===== src/rtl/nibble_add_seq.sv =====
// Nibble-serial adder/subtractor: one 4-bit adder slice is reused for NIBBLES
// cycles, LSB nibble first, and the full-width result is registered on completion.
module nibble_add_seq #(
    parameter int NIBBLES = 4
) (
    input  logic                   clk,
    input  logic                   rst,
    input  logic                   start,
    input  logic [4*NIBBLES-1:0]   a,
    input  logic [4*NIBBLES-1:0]   b,
    input  logic                   cin,
    input  logic                   sub,
    output logic                   busy,
    output logic                   done,
    output logic [4*NIBBLES-1:0]   s,
    output logic                   cout,
    output logic                   ovf
);

    localparam int W  = 4 * NIBBLES;
    localparam int IW = (NIBBLES > 1) ? $clog2(NIBBLES) : 1;
    localparam logic [IW-1:0] LAST_IDX = IW'(NIBBLES - 1);

    typedef enum logic [1:0] {
        IDLE = 2'd0,
        RUN  = 2'd1,
        DONE = 2'd2
    } state_t;

    state_t          state_r;
    state_t          next_state_s;
    logic [W-1:0]    a_r;
    logic [W-1:0]    b_r;
    logic            carry_r;
    logic [IW-1:0]   idx_r;
    logic [W-1:0]    res_r;
    logic [W-1:0]    s_r;
    logic            cout_r;
    logic            ovf_r;
    logic            busy_r;
    logic            done_r;

    logic            load_s;
    logic            last_s;
    logic [3:0]      x_s;
    logic [3:0]      y_s;
    logic [3:0]      lo_s;
    logic [1:0]      hi_s;
    logic            c3_s;
    logic [3:0]      sum_s;
    logic            co_s;
    logic [W-1:0]    final_s;

    // Single 4-bit slice; carry into bit 3 is kept separately for overflow detection
    always_comb begin
        x_s   = a_r[{idx_r, 2'b00} +: 4];
        y_s   = b_r[{idx_r, 2'b00} +: 4];
        lo_s  = {1'b0, x_s[2:0]} + {1'b0, y_s[2:0]} + {3'b000, carry_r};
        c3_s  = lo_s[3];
        hi_s  = {1'b0, x_s[3]} + {1'b0, y_s[3]} + {1'b0, c3_s};
        sum_s = {hi_s[0], lo_s[2:0]};
        co_s  = hi_s[1];
    end

    // Result as it will look once the current nibble is written back
    always_comb begin
        final_s = res_r;
        final_s[{idx_r, 2'b00} +: 4] = sum_s;
    end

    // Next-state logic; a new operation may be accepted from IDLE or straight out of DONE
    always_comb begin
        next_state_s = state_r;
        load_s       = 1'b0;
        last_s       = (idx_r == LAST_IDX);
        case (state_r)
            IDLE: begin
                if (start) begin
                    next_state_s = RUN;
                    load_s       = 1'b1;
                end else begin
                    next_state_s = IDLE;
                end
            end
            RUN: begin
                if (last_s) begin
                    next_state_s = DONE;
                end else begin
                    next_state_s = RUN;
                end
            end
            DONE: begin
                if (start) begin
                    next_state_s = RUN;
                    load_s       = 1'b1;
                end else begin
                    next_state_s = IDLE;
                end
            end
            default: begin
                next_state_s = IDLE;
            end
        endcase
    end

    // State register with registered status flags
    always_ff @(posedge clk) begin
        if (rst) begin
            state_r <= IDLE;
            busy_r  <= 1'b0;
            done_r  <= 1'b0;
        end else begin
            state_r <= next_state_s;
            busy_r  <= (next_state_s == RUN);
            done_r  <= (next_state_s == DONE);
        end
    end

    // Operand capture, per-nibble accumulation and result publication
    always_ff @(posedge clk) begin
        if (rst) begin
            a_r     <= {W{1'b0}};
            b_r     <= {W{1'b0}};
            carry_r <= 1'b0;
            idx_r   <= {IW{1'b0}};
            res_r   <= {W{1'b0}};
            s_r     <= {W{1'b0}};
            cout_r  <= 1'b0;
            ovf_r   <= 1'b0;
        end else begin
            if (load_s) begin
                // Subtraction is a + ~b + 1, so invert b and force the carry
                a_r     <= a;
                b_r     <= sub ? ~b : b;
                carry_r <= sub ? 1'b1 : cin;
                idx_r   <= {IW{1'b0}};
            end else if (state_r == RUN) begin
                res_r[{idx_r, 2'b00} +: 4] <= sum_s;
                carry_r <= co_s;
                idx_r   <= idx_r + IW'(1);
            end
            if ((state_r == RUN) && last_s) begin
                s_r    <= final_s;
                cout_r <= co_s;
                ovf_r  <= c3_s ^ co_s;
            end
        end
    end

    assign busy = busy_r;
    assign done = done_r;
    assign s    = s_r;
    assign cout = cout_r;
    assign ovf  = ovf_r;

endmodule


===== config.mk =====
export PLATFORM = asap7
export DESIGN_NAME = nibble_add_seq
export DESIGN_NICKNAME = d
export VERILOG_FILES = /design/src/rtl/nibble_add_seq.sv
export SDC_FILE = /design/constraint.sdc
export NUM_CORES = 1
export LEC_CHECK = 0
export BUFFER_PORTS_ARGS = -buffer_cell BUFx2_ASAP7_75t_R
export CAP_MARGIN = 5
export CORE_ASPECT_RATIO = 1.5
export CORE_UTILIZATION = 30
export CORNER = BC
export DETAILED_ROUTE_END_ITERATION = 8
export GPL_TIMING_DRIVEN = 0
export PLACE_DENSITY = 0.48
export RECOVER_POWER = 25
export REMOVE_ABC_BUFFERS = 1
export SLEW_MARGIN = 20
export SYNTH_ARGS = -nofsm -noshare
export SYNTH_HDL_FRONTEND = slang
export SYNTH_SLANG_ARGS = --single-unit

===== constraint.sdc =====
# times in ps, capacitances in fF
create_clock -name clk -period 927 [get_ports clk]
set_clock_uncertainty 10 [all_clocks]
set_input_delay 92.7 -clock clk [delete_from_list [all_inputs] [get_ports clk]]
set_output_delay 92.7 -clock clk [all_outputs]
set_load 5 [all_outputs]

-- After elaboration in Yosys (flattened, before gate mapping)
Cells that the tools add are included.
- bits in registers: 73
- input bits: 37
- add/sub/neg operators: 6
- eq/ne operators: 5
- shift operators: 4
- muxes and demuxes: 10
- bitwise logic cells: 3
- reduce and logical (&&, ||, !) cells: 6
- operator list (kind ; count):
    16-bit by 5-bit variable part select with 4-bit output ; 2
    16-bit bitwise mux ; 1
    16-bit two-way mux ; 1
    16-bit NOT ; 1
    4-bit by 6-bit variable shift with 16-bit output, first input constant ; 1
    4-bit by 6-bit variable part select with 16-bit output ; 1
    2-bit == test, second input constant ; 3
    1-bit two-way mux ; 6
    4-bit negator with 6-bit output ; 1
    3-bit by 3-bit adder with 4-bit output ; 1
    4-bit by 1-bit adder with 4-bit output ; 1
    2-bit by 1-bit == test with 1-bit output, second input constant ; 2
    2-bit case mux with 2 select lines ; 1
    2-bit OR reduction ; 2
    1-bit by 1-bit adder with 2-bit output ; 1
    2-bit by 1-bit adder with 2-bit output ; 1
    2-bit by 1-bit adder with 2-bit output, second input constant ; 1
    2-bit zero test ; 1
    2-bit two-way mux ; 1
    2-bit AND reduction ; 1
    2-bit nonzero test ; 1
    1-bit logical AND ; 1
    1-bit NOT ; 1
    1-bit XOR ; 1

-- Logic depth before layout (Yosys ltp)
Gate-level depths: netlist of the first run.
- word-level depth: 6
- gate-level depth with buffers: 13
- depth with buffers taken out: 11

-- Least setup slack after synthesis of the first run
No wires, ideal clock.
- path type: register to register
- from: register idx_r[0]
- to: register res_r[7]
- arrival time: 303.2 ps
- required time: 901.7 ps
- path slack: 598.5 ps
- cell stages (with the launch flop): 13
- buffers on the path: 2
- path through: DFFHQNx1 BUFx6f BUFx2 NAND2x1 OA211x2 AO21x1 FAx1 AO32x1 AO31x2 INVx1 FAx1 INVx1 OA211x2
- cells in the longest elaborated chain, start to end: 6
- elaborated cells between the ends (all ways): 10
- classes of those cells: add/sub (5); shift (4); mux (1)
- RTL lines (item ; RTL line ; text):
    start, declared ; 35 ; logic [IW-1:0] idx_r;
    start signal, assigned ; 125 ; idx_r <= {IW{1'b0}};
    start signal, assigned ; 136 ; idx_r <= {IW{1'b0}};
    start signal, assigned ; 140 ; idx_r <= idx_r + IW'(1);
    16-bit by 5-bit variable part select with 4-bit output, on equally long branches ; 56, 57 ;
    3-bit by 3-bit adder with 4-bit output ; 58 ; lo_s = {1'b0, x_s[2:0]} + {1'b0, y_s[2:0]} + {3'b000, carry_r};
    4-bit by 1-bit adder with 4-bit output ; 58 ;
    2-bit by 1-bit adder with 2-bit output ; 60 ; hi_s = {1'b0, x_s[3]} + {1'b0, y_s[3]} + {1'b0, c3_s};
    4-bit by 6-bit variable part select with 16-bit output ; 138 ; res_r[{idx_r, 2'b00} +: 4] <= sum_s;
    16-bit bitwise mux (*) ; 138 ;
    end signal, assigned ; 126 ; res_r <= {W{1'b0}};
    end signal, assigned by index ; 138 ;
    end, declared ; 36 ; logic [W-1:0] res_r;
Every way passes the cells marked *; elsewhere a longest branch is shown, timed or not.
A chain may end at the register's enable or synchronous reset.

-- Final worst setup path of the first run
- from: register idx_r[0]
- to: register res_r[3]
The elaborated chain is that of the path after synthesis.

==> results of run 1 <==
==> critical path, stage by stage, from the launching register on <==
cell	delay, ps
DFFHQNx1	92
INVx1	73
OAI21x1	22
AO21x1	21
FAx1	28
AO32x1	28
AO31x2	18
INVx1	10
FAx1	46
INVx1	18
OA211x2	23
==> how the worst min path moves through the flow <==
stage	to	depth (start not counted)
after detailed placement	s[12]	1
after floorplan	s[10]	1
after global placement	s[15]	1
after global routing	s[6]	1
after CTS	s[12]	1
final	s[2]	1
==> placed cells by master, fill, tap and decap left out, drive strengths merged <==
cell / instances
AND3: 7
AO211: 8
OAI21: 3
FA: 3
AND2: 17
DFFHQN: 67
OA211: 45
NAND2: 48
AO32: 1
BUF: 71
AO22: 2
OR2: 5
XNOR2: 6
XOR2: 12
AOI21: 18
OR3: 3
AND4: 1
OR4: 1
OA21: 2
AO21: 28
INV: 39
NOR2: 7
AO31: 1
==> layout make-up <==
type	instances	area share, %
clock buffers	14	3.42
clock inverters	2	0.263
multi-input cells	218	44.2
flip-flops and latches	67	35.2
repair buffers	57	7.94
well taps	114	5.99
inverters	37	2.94
==> state kept, by name (all words and copies together) (netlist names) <==
register and count:
state_r 1, idx_r 2, cout 1, ovf 1
b_r 16, a_r 16, busy 1, carry_r 1
res_r 12, s 16
==> metal layers <==
metal	GRT usage (%)	vias to the layer above
M2	10.3	1517
M5	2.32	0
M6	0	0
M7	0	-
M3	10.1	101
M4	1.68	34
M1	-	1240
==> kinds of logic (layout without fill, tap and decap cells) <==
group                    after synthesis  after routing  share of synthesized area [%]
buffers and inverters                 63            110                           8.18
adder cells (fa/ha/maj)                3              3                           1.28
AND/OR/NAND/NOR                       89             89                           16.8
XOR/XNOR                              18             18                           6.08
flip-flops                            67             67                           40.8
AO/OA/AOI/OAI                        108            108                           26.9
==> where the power goes <==
part / total [µW] / internal [µW] / switching (µW)
sequential: 122 / 117 / 5.39
combinational: 47.7 / 25.6 / 22.1
clock: 92.7 / 52.3 / 40.4
total: 263 / 195 / 67.9
==> stage by stage <==
step	worst slack, ps	util, %
after floorplan	575	-
after global placement	517	33.6
after detailed placement	517	33.9
after CTS	520	35.2
after global routing	503	35.1
final	525	35.1
==> metrics.md, run 1 <==
| Metric | Value |
|---|---|
| Crit path from | `idx_r[0]` |
| Setup Total Neg Slack | `0 ps` |
| DR iter-0 viols | `73` |
| 1st-pass router iterations | `4` |
| Measured slew at the worst slew-check pin | `206 ps` |
| Ys async rst share | `0%` |
| Post-CTS sizing | `0` |
| Fin nets | `430` |
| Dpl cells | `493` |
| Reg-to-reg endpoint | `res_r[3]` |
| M4 wire length | `roughly 53 µm` |
| Worst slew margin | `35.6%` |
| Synth top area cells | `DFFHQNx1 (41%), OA211x2 (11%), NAND2x1 (8.6%)` |
| Yosys top cell area share | `around two fifths` |
| Final antenna diode count | `0` |
| Post-route ant nets | `0` |
| Worst min-delay path class | `flip-flop to flip-flop` |
| HPWL after DPL | `a little under 600 µm` |
| CTS sink cnt | `67` |
| Layout area overhead | `15.7%` |
| Clock root cell | `BUFx4` |
| Cells after Synth | `roughly 350` |
| FMAX | `between 2000 and 2500 MHz` |
| Vias per cell | `5.68` |
| Vias in the first global route | `about 3000` |
| Crit path to | `res_r[3]` |
| Tot Pwr | `roughly 260 µW` |
| Most common cell in the synthesized netlist | `DFFHQNx1` |
| Filler cells | `just over 800` |
| Postcts setup bufs | `0` |
| Routed length per instance | `roughly 1.6 µm` |
| M2 Wirelength | `around 330 µm` |
| Largest area contributor in the netlist | `DFFHQNx1` |
| Worst endpoint required time | `between 900 and 1000 ps` |
| Reg2reg path depth | `10` |
| GRT Residual Overflow | `0` |
| Setup crit start kind | `flip-flop` |
| DRC viols | `0` |
| Initial Utilization | `between 30% and 40%` |
| H-tree levels | `3` |
| Reg-to-Reg Start | `idx_r[0]` |
| Prevailing post-synth register cell | `DFFHQNx1` |
| Top cells by count, synth | `DFFHQNx1 (67), NAND2x1 (47), OA211x2 (45), INVx1 (35), AO21x1 (25)` |
| Die width | `approximately 12 µm` |
| Largest net degree at the start of global routing | `between 40 and 50` |
| Slew Viols, Final | `0` |
| Multi-input gate area | `~25 µm²` |
| Share of post-route cells with drive strength above 1 | `around 44%` |
| Maxcap violations | `0` |
| Core Area | `158 µm²` |
| First-pass GRT wire length | `approximately 1400 µm` |
| Yosys reg bits | `67` |
| Setup Crit Path Kind | `flip-flop to flip-flop` |
| CTS max path bufs | `2` |
| WL M3 | `slightly above 400 µm` |
| Outcome | `complete, no violations` |
| Die H | `17.5 µm` |
| Syn_area_per_cell | `0.138 µm²` |
| Design area | `around 55 µm²` |
| Worst reg2reg setup slack | `525 ps` |
| Sequential element share of the synthesized area | `between 40% and 50%` |
| Total area of sequential cells | `approximately 20 µm²` |
| Yosys warns | `1` |
| Num rows | `57` |
| Ports | `between 50 and 60` |
| CTS tree | `done` |
| Clk pin slew, worst setup/hold paths | `16 ps` |
| RSZ-0062 raised after global routing | `false` |
| Placed Area | `53.5 µm²` |
| Layout Cells excl Fill | `approximately 500` |
| Final period utilization | `roughly 43%` |
| Hold bufs inserted after CTS | `0` |
| Netlist cell types | `34` |
| Total number of vias | `roughly 2900` |
| Mapped Area | `~48 µm²` |
| Num CTS Buffers | `9` |
| Crit. End Element | `flip-flop` |
| Hold path start | `s[2]` |
| PwrDens | `around 4700 mW/mm²` |
| Top sig layer | `M5` |
| Skew-Pair Late Insertion Delay | `approximately 47 ps` |
| Max rail drop VDD | `about 1100 µV` |
| Die area | `approximately 220 µm²` |
| IO Port Bufs | `56` |
| Final wirelength | `839 µm` |
| Total GRT Usage | `4.99%` |
| Min Hold Slack | `roughly 26 ps` |
| Final min period | `between 400 and 500 ps` |
| Leak pwr | `around 0.035 µW` |
| Critical Path AT | `430 ps` |
| Setup Viol. Count Final | `0` |
| Final GP Congestion | `0.509` |
| Fin. Hold Viols | `0` |
| Crit-path max FO | `24` |
No activity file was read; power rests on OpenSTA's default activity.
==> run 2: changes to the inputs <==
==> constraint.sdc (replaced) <==
# times in ps, capacitances in fF
create_clock -name clk -period 380 [get_ports clk]
set_clock_uncertainty 10 [all_clocks]
set_input_delay 38 -clock clk [delete_from_list [all_inputs] [get_ports clk]]
set_output_delay 38 -clock clk [all_outputs]
set_load 5 [all_outputs]
==> metrics.md, run 2 (synthesized netlist as in run 1, its figures left out) <==
| Metric | Value |
|---|---|
| Outcome | `complete, no violations` |
| Num rows | `57` |
| Setup Viol. Count Final | `0` |
| Critical Path AT | `~400 ps` |
| Die width | `roughly 12 µm` |
| CP delay by family, top | `compound AO/OA/AOI/OAI gates` |
| Share of post-route cells with drive strength above 1 | `46.5%` |
| Num CTS Buffers | `9` |
| Leak pwr | `roughly 0.035 µW` |
| Slowest stage cell, crit path | `DFFHQNx1` |
| IO Port Bufs | `between 50 and 60` |
| Ports | `between 50 and 60` |
| Final GP Congestion | `approximately 0.51` |
| Skew-Pair Late Insertion Delay | `between 40 and 50 ps` |
| Final min period | `around 360 ps` |
| Vias per cell | `around 5.6` |
| Final period utilization | `95.2%` |
| Fin. Hold Viols | `0` |
| Die H | `17.5 µm` |
| CTS sink cnt | `67` |
| Crit-path max FO | `24` |
| Design area | `between 50 and 60 µm²` |
| Max rail drop VDD | `between 2000 and 3000 µV` |
| Buf/Inv on CP | `3` |
| CTS max path bufs | `2` |
| Slew Viols, Final | `0` |
| Final antenna diode count | `0` |
| Post-route ant nets | `0` |
| CTS tree | `done` |
| Core Area | `roughly 160 µm²` |
| FMAX | `between 2000 and 3000 MHz` |
| Crit-path max cell delay | `around 97 ps` |
| Measured slew at the worst slew-check pin | `between 200 and 250 ps` |
| Maxcap violations | `0` |
| H-tree levels | `3` |
| Commonest non-fill, non-tap cell in the layout | `BUFx2` |
| Tot Pwr | `~640 µW` |
| HPWL after DPL | `approximately 590 µm` |
| DRC viols | `0` |
| Largest net degree at the start of global routing | `49` |
| RSZ-0062 raised after global routing | `false` |
| Total number of vias | `around 2900` |
| Most frequent cells in the layout | `BUFx2 (71), DFFHQNx1 (66), NAND2x1 (46)` |
| Routed length per instance | `around 1.6 µm` |
| 1st-pass router iterations | `4` |
| Total GRT Usage | `about 5%` |
| Placed Area | `53.5 µm²` |
| Postcts setup bufs | `0` |
| Vias in the first global route | `roughly 3000` |
| Worst reg2reg setup slack | `18 ps` |
| Die area | `approximately 220 µm²` |
| Crit. End Element | `flip-flop` |
| Clk pin slew, worst setup/hold paths | `16 ps` |
| Worst endpoint required time | `approximately 410 ps` |
| Fin nets | `444` |
| Worst slew margin | `36.4%` |
| Clock root cell | `BUFx4` |
| First-pass GRT wire length | `1390 µm` |
| Filler cells | `between 800 and 900` |
| Layout area overhead | `18.0%` |
| DR iter-0 viols | `70` |
| Setup Crit Path Kind | `flip-flop to flip-flop` |
| Crit path cell chain | `INVx4 -> OAI21x1 -> AO21x1 -> FAx1 -> AO32x1 -> AO31x2 -> INVx1 -> FAx1 -> INVx1 -> OA211x2` |
| Setup crit start kind | `flip-flop` |
| PwrDens | `11400 mW/mm²` |
| Worst min-delay path class | `input port to flip-flop` |
| Final wirelength | `837 µm` |
| GRT Residual Overflow | `0` |
| Initial Utilization | `between 30 and 40%` |
run 2: area by class of cell:
type,instances,area (µm²),share of cell area (%)
Clock buffer,14,1.90,3.35
Clock inverter,2,0.146,0.258
Inverter,37,1.68,2.97
Multi-Input combinational cell,218,24.5,43.4
Sequential cell,67,19.6,34.6
Tap cell,114,3.32,5.88
Timing Repair Buffer,71,5.42,9.59
run 2: timing repair:
action | 4_1_cts | 5_1_grt
resized for setup | 2 | 0
setup endpoints to repair | 7 | 0
hold endpoints to repair | 13 | 1
hold buffers | 13 | 1
run 2: where the power goes:
group	internal (µW)	switching (µW)	total, µW
sequential	285	13.3	298
combinational	65.1	54.6	120
clock	128	98.5	226
run 2: stage by stage:
stage	hold slack (ps)	cells	TNS [ps]	worst slack (ps)	util, %
6_report	5.93	523	0	18.3	35.8
4_1_cts	0.170	522	0	14.8	35.8
2_1_floorplan	22.7	322	0	27.9	-
5_1_grt	6.49	523	0	0.432	35.8
3_3_place_gp	26.1	492	-141	-29.8	33.6
3_5_place_dp	26.4	493	-146	-29.6	33.9
run 2: per-layer routing:
metal | up-vias | routed length (µm) | global-route usage (%)
M4 | 37 | 53 | 1.70
M3 | 93 | 416 | 10.2
M7 | - | 0 | 0
M6 | 0 | 0 | 0
M5 | 0 | 35 | 2.21
M2 | 1534 | 332 | 10.3
M1 | 1268 | - | -
run 2: final timing paths:
check,endpoint,depth (start not counted),from
min,carry_r,4,cin
max,res_r[11],10,idx_r[0]
min reg2reg,s[2],1,s[2]
max reg2reg,res_r[11],10,idx_r[0]
run 2: worst min-delay path: stages:
cell and delay, ps:
BUFx2 11, NOR2x1 6, AO21x1 13, AOI21x1 6
==> run 3: changes to the inputs <==
--- a/config.mk
+++ b/config.mk
@@ -8,11 +8,11 @@
 export BUFFER_PORTS_ARGS = -buffer_cell BUFx2_ASAP7_75t_R
 export CAP_MARGIN = 5
 export CORE_ASPECT_RATIO = 1.5
-export CORE_UTILIZATION = 30
+export CORE_UTILIZATION = 56
 export CORNER = BC
 export DETAILED_ROUTE_END_ITERATION = 8
 export GPL_TIMING_DRIVEN = 0
-export PLACE_DENSITY = 0.48
+export PLACE_DENSITY = 0.79
 export RECOVER_POWER = 25
 export REMOVE_ABC_BUFFERS = 1
 export SLEW_MARGIN = 20
==> metrics.md, run 3 (synthesized netlist as in run 1, its figures left out) <==
| Metric | Value |
|---|---|
| Core Area | `83.1 µm²` |
| Die H | `13.3 µm` |
| Worst min-delay path class | `input port to flip-flop` |
| Final Util | `about two thirds` |
| Part of the power in registers | `between 50% and 60%` |
| Clock share of power | `approximately 27%` |
| Vias in the first global route | `~2900` |
| CTS max path bufs | `2` |
| CTS tree | `done` |
| Most frequent cells in the layout | `BUFx2 (71), DFFHQNx1 (67), NAND2x1 (46)` |
| Multi-input gate area | `~25 µm²` |
| Part of the power in combinational logic | `20.7%` |
| Crit path cell chain | `INVx2 -> OA211x2 -> AO21x1 -> FAx1 -> AO32x1 -> AO31x2 -> INVx1 -> FAx1 -> INVx1 -> OA211x2` |
| Slew Viols, Final | `0` |
| Worst endpoint required time | `407 ps` |
| Share of post-route cells with drive strength above 1 | `45.7%` |
| Slowest stage cell, crit path | `DFFHQNx1` |
| Outcome | `complete, no violations` |
| DR iter-0 viols | `61` |
| Crit-path max FO | `13` |
| IO Port Bufs | `56` |
| Setup Crit Path Kind | `flip-flop to flip-flop` |
| Setup crit start kind | `flip-flop` |
| Skew-Pair Late Insertion Delay | `~45 ps` |
| Leak pwr | `between 0.03 and 0.04 µW` |
| HPWL after DPL | `approximately 510 µm` |
| Maxcap violations | `0` |
| Clock root cell | `BUFx4` |
| FMAX | `around 2700 MHz` |
| Post-route ant nets | `0` |
| Max rail drop VDD | `approximately 3200 µV` |
| Vias per cell | `between 6 and 7` |
| Final antenna diode count | `0` |
| Total area of sequential cells | `slightly below 20 µm²` |
| CTS sink cnt | `67` |
| Largest net degree at the start of global routing | `49` |
| Postcts setup bufs | `0` |
| Initial Utilization | `about 58%` |
| Worst reg2reg setup slack | `between 10 and 15 ps` |
| Layout area overhead | `14.3%` |
| Final GP Congestion | `0.531` |
| Crit path from | `idx_r[1]` |
| DRC viols | `0` |
| Final wirelength | `719 µm` |
| Die width | `roughly 9.6 µm` |
| PwrDens | `between 10000 and 15000 mW/mm²` |
| Fin nets | `around 440` |
| Design area | `54.8 µm²` |
| Routed length per instance | `1.48 µm` |
| First-pass GRT wire length | `between 1000 and 1500 µm` |
| Num CTS Buffers | `9` |
| Setup Viol. Count Final | `0` |
| Reg-to-reg endpoint | `res_r[7]` |
| Ports | `57` |
| H-tree levels | `3` |
| Pint | `between 400 and 500 µW` |
| WL M3 | `364 µm` |
| Sw frac | `about a quarter` |
| Placed Area | `between 50 and 60 µm²` |
| GRT Residual Overflow | `0` |
| Reg-to-Reg Start | `idx_r[1]` |
| Crit-path max cell delay | `around 74 ps` |
| Measured slew at the worst slew-check pin | `slightly below 200 ps` |
| 1st-pass router iterations | `3` |
| Die area | `~130 µm²` |
| M4 wire length | `about 62 µm` |
| Total number of vias | `about 3000` |
| Switching Power | `about 150 µW` |
| Commonest non-fill, non-tap cell in the layout | `BUFx2` |
| Worst slew margin | `roughly two fifths` |
| Total GRT Usage | `between 7 and 8%` |
| Filler cells | `approximately 460` |
| Fin. Hold Viols | `0` |
| Reg2reg path depth | `10` |
| Crit path to | `res_r[7]` |
| Num rows | `41` |
| Crit. End Element | `flip-flop` |
| RSZ-0062 raised after global routing | `false` |
| Setup Total Neg Slack | `0 ps` |
| Critical Path AT | `between 300 and 400 ps` |
| Clk pin slew, worst setup/hold paths | `about 14 ps` |
| Final min period | `~370 ps` |
| M2 Wirelength | `around 250 µm` |
| Final period utilization | `between 90% and 100%` |
[run 3: cell count changes in the layout (fill, tap and decap cells not counted)]
| cell | change |
|---|---|
| INVx3 | -2 |
| BUFx12 | -1 |
| BUFx24 | -1 |
| DFFHQNx1 | +1 |
| DFFHQNx2 | -1 |
[run 3: layer usage]
layer	part of all wire [%]	vias up	track usage (%)
M1	-	1263	-
M2	35	1550	13.3
M3	51	126	14.8
M4	8.6	37	3.16
M5	6.0	0	4.42
M6	0	0	0
M7	0	-	0
[run 3: area by class of cell]
class / count / area share [%]
multi-input combinational: 218 / 44.8
sequential: 67 / 35.7
timing repair buffer: 71 / 9.90
tap: 82 / 4.37
inverter: 37 / 3.06
clock buffer: 12 / 2.24
[run 3: timing repair]
action,CTS,global route
gates resized for setup,1,0
endpoints found under the hold margin,0,14
setup endpoints to repair,5,0
hold buffers,0,14
[run 3: critical path, delay by kind of cell (launching register included)]
family                     cells  cell delay, ps
AOI/OAI and AO/OA              5             133
buffers and inverters          3              62
adders and majority gates      2              73
DFF                            1              74
[run 3: per-stage QoR]
stage               power, µW  hold slack, ps  worst slack (ps)  instances
finish                    574            6.30              11.6        487
global route              591            6.12             0.952        487
CTS                       574           0.794              12.6        473
detailed placement        424            26.2             -15.6        461
global placement          425            25.9             -15.9        460
floorplan                 403            22.7              27.9        322
[run 3: how the worst min path moves through the flow]
stage	start	end	slack (ps)	cells after the start
final	cin	carry_r	6	4
after floorplan	rst	busy	23	1
after CTS	a[2]	a_r[2]	0.8	2
after detailed placement	s[10]	s[10]	26	1
after global routing	cin	carry_r	6	4
after global placement	s[6]	s[6]	26	1
[run 3: power groups by stage]
stage               clock, µW  combinational (µW)  sequential (µW)
detailed placement          0                 116              308
floorplan                   0                97.3              306
CTS                       158                 117              299
global placement            0                 117              307
global route              167                 125              300
finish                    156                 119              299
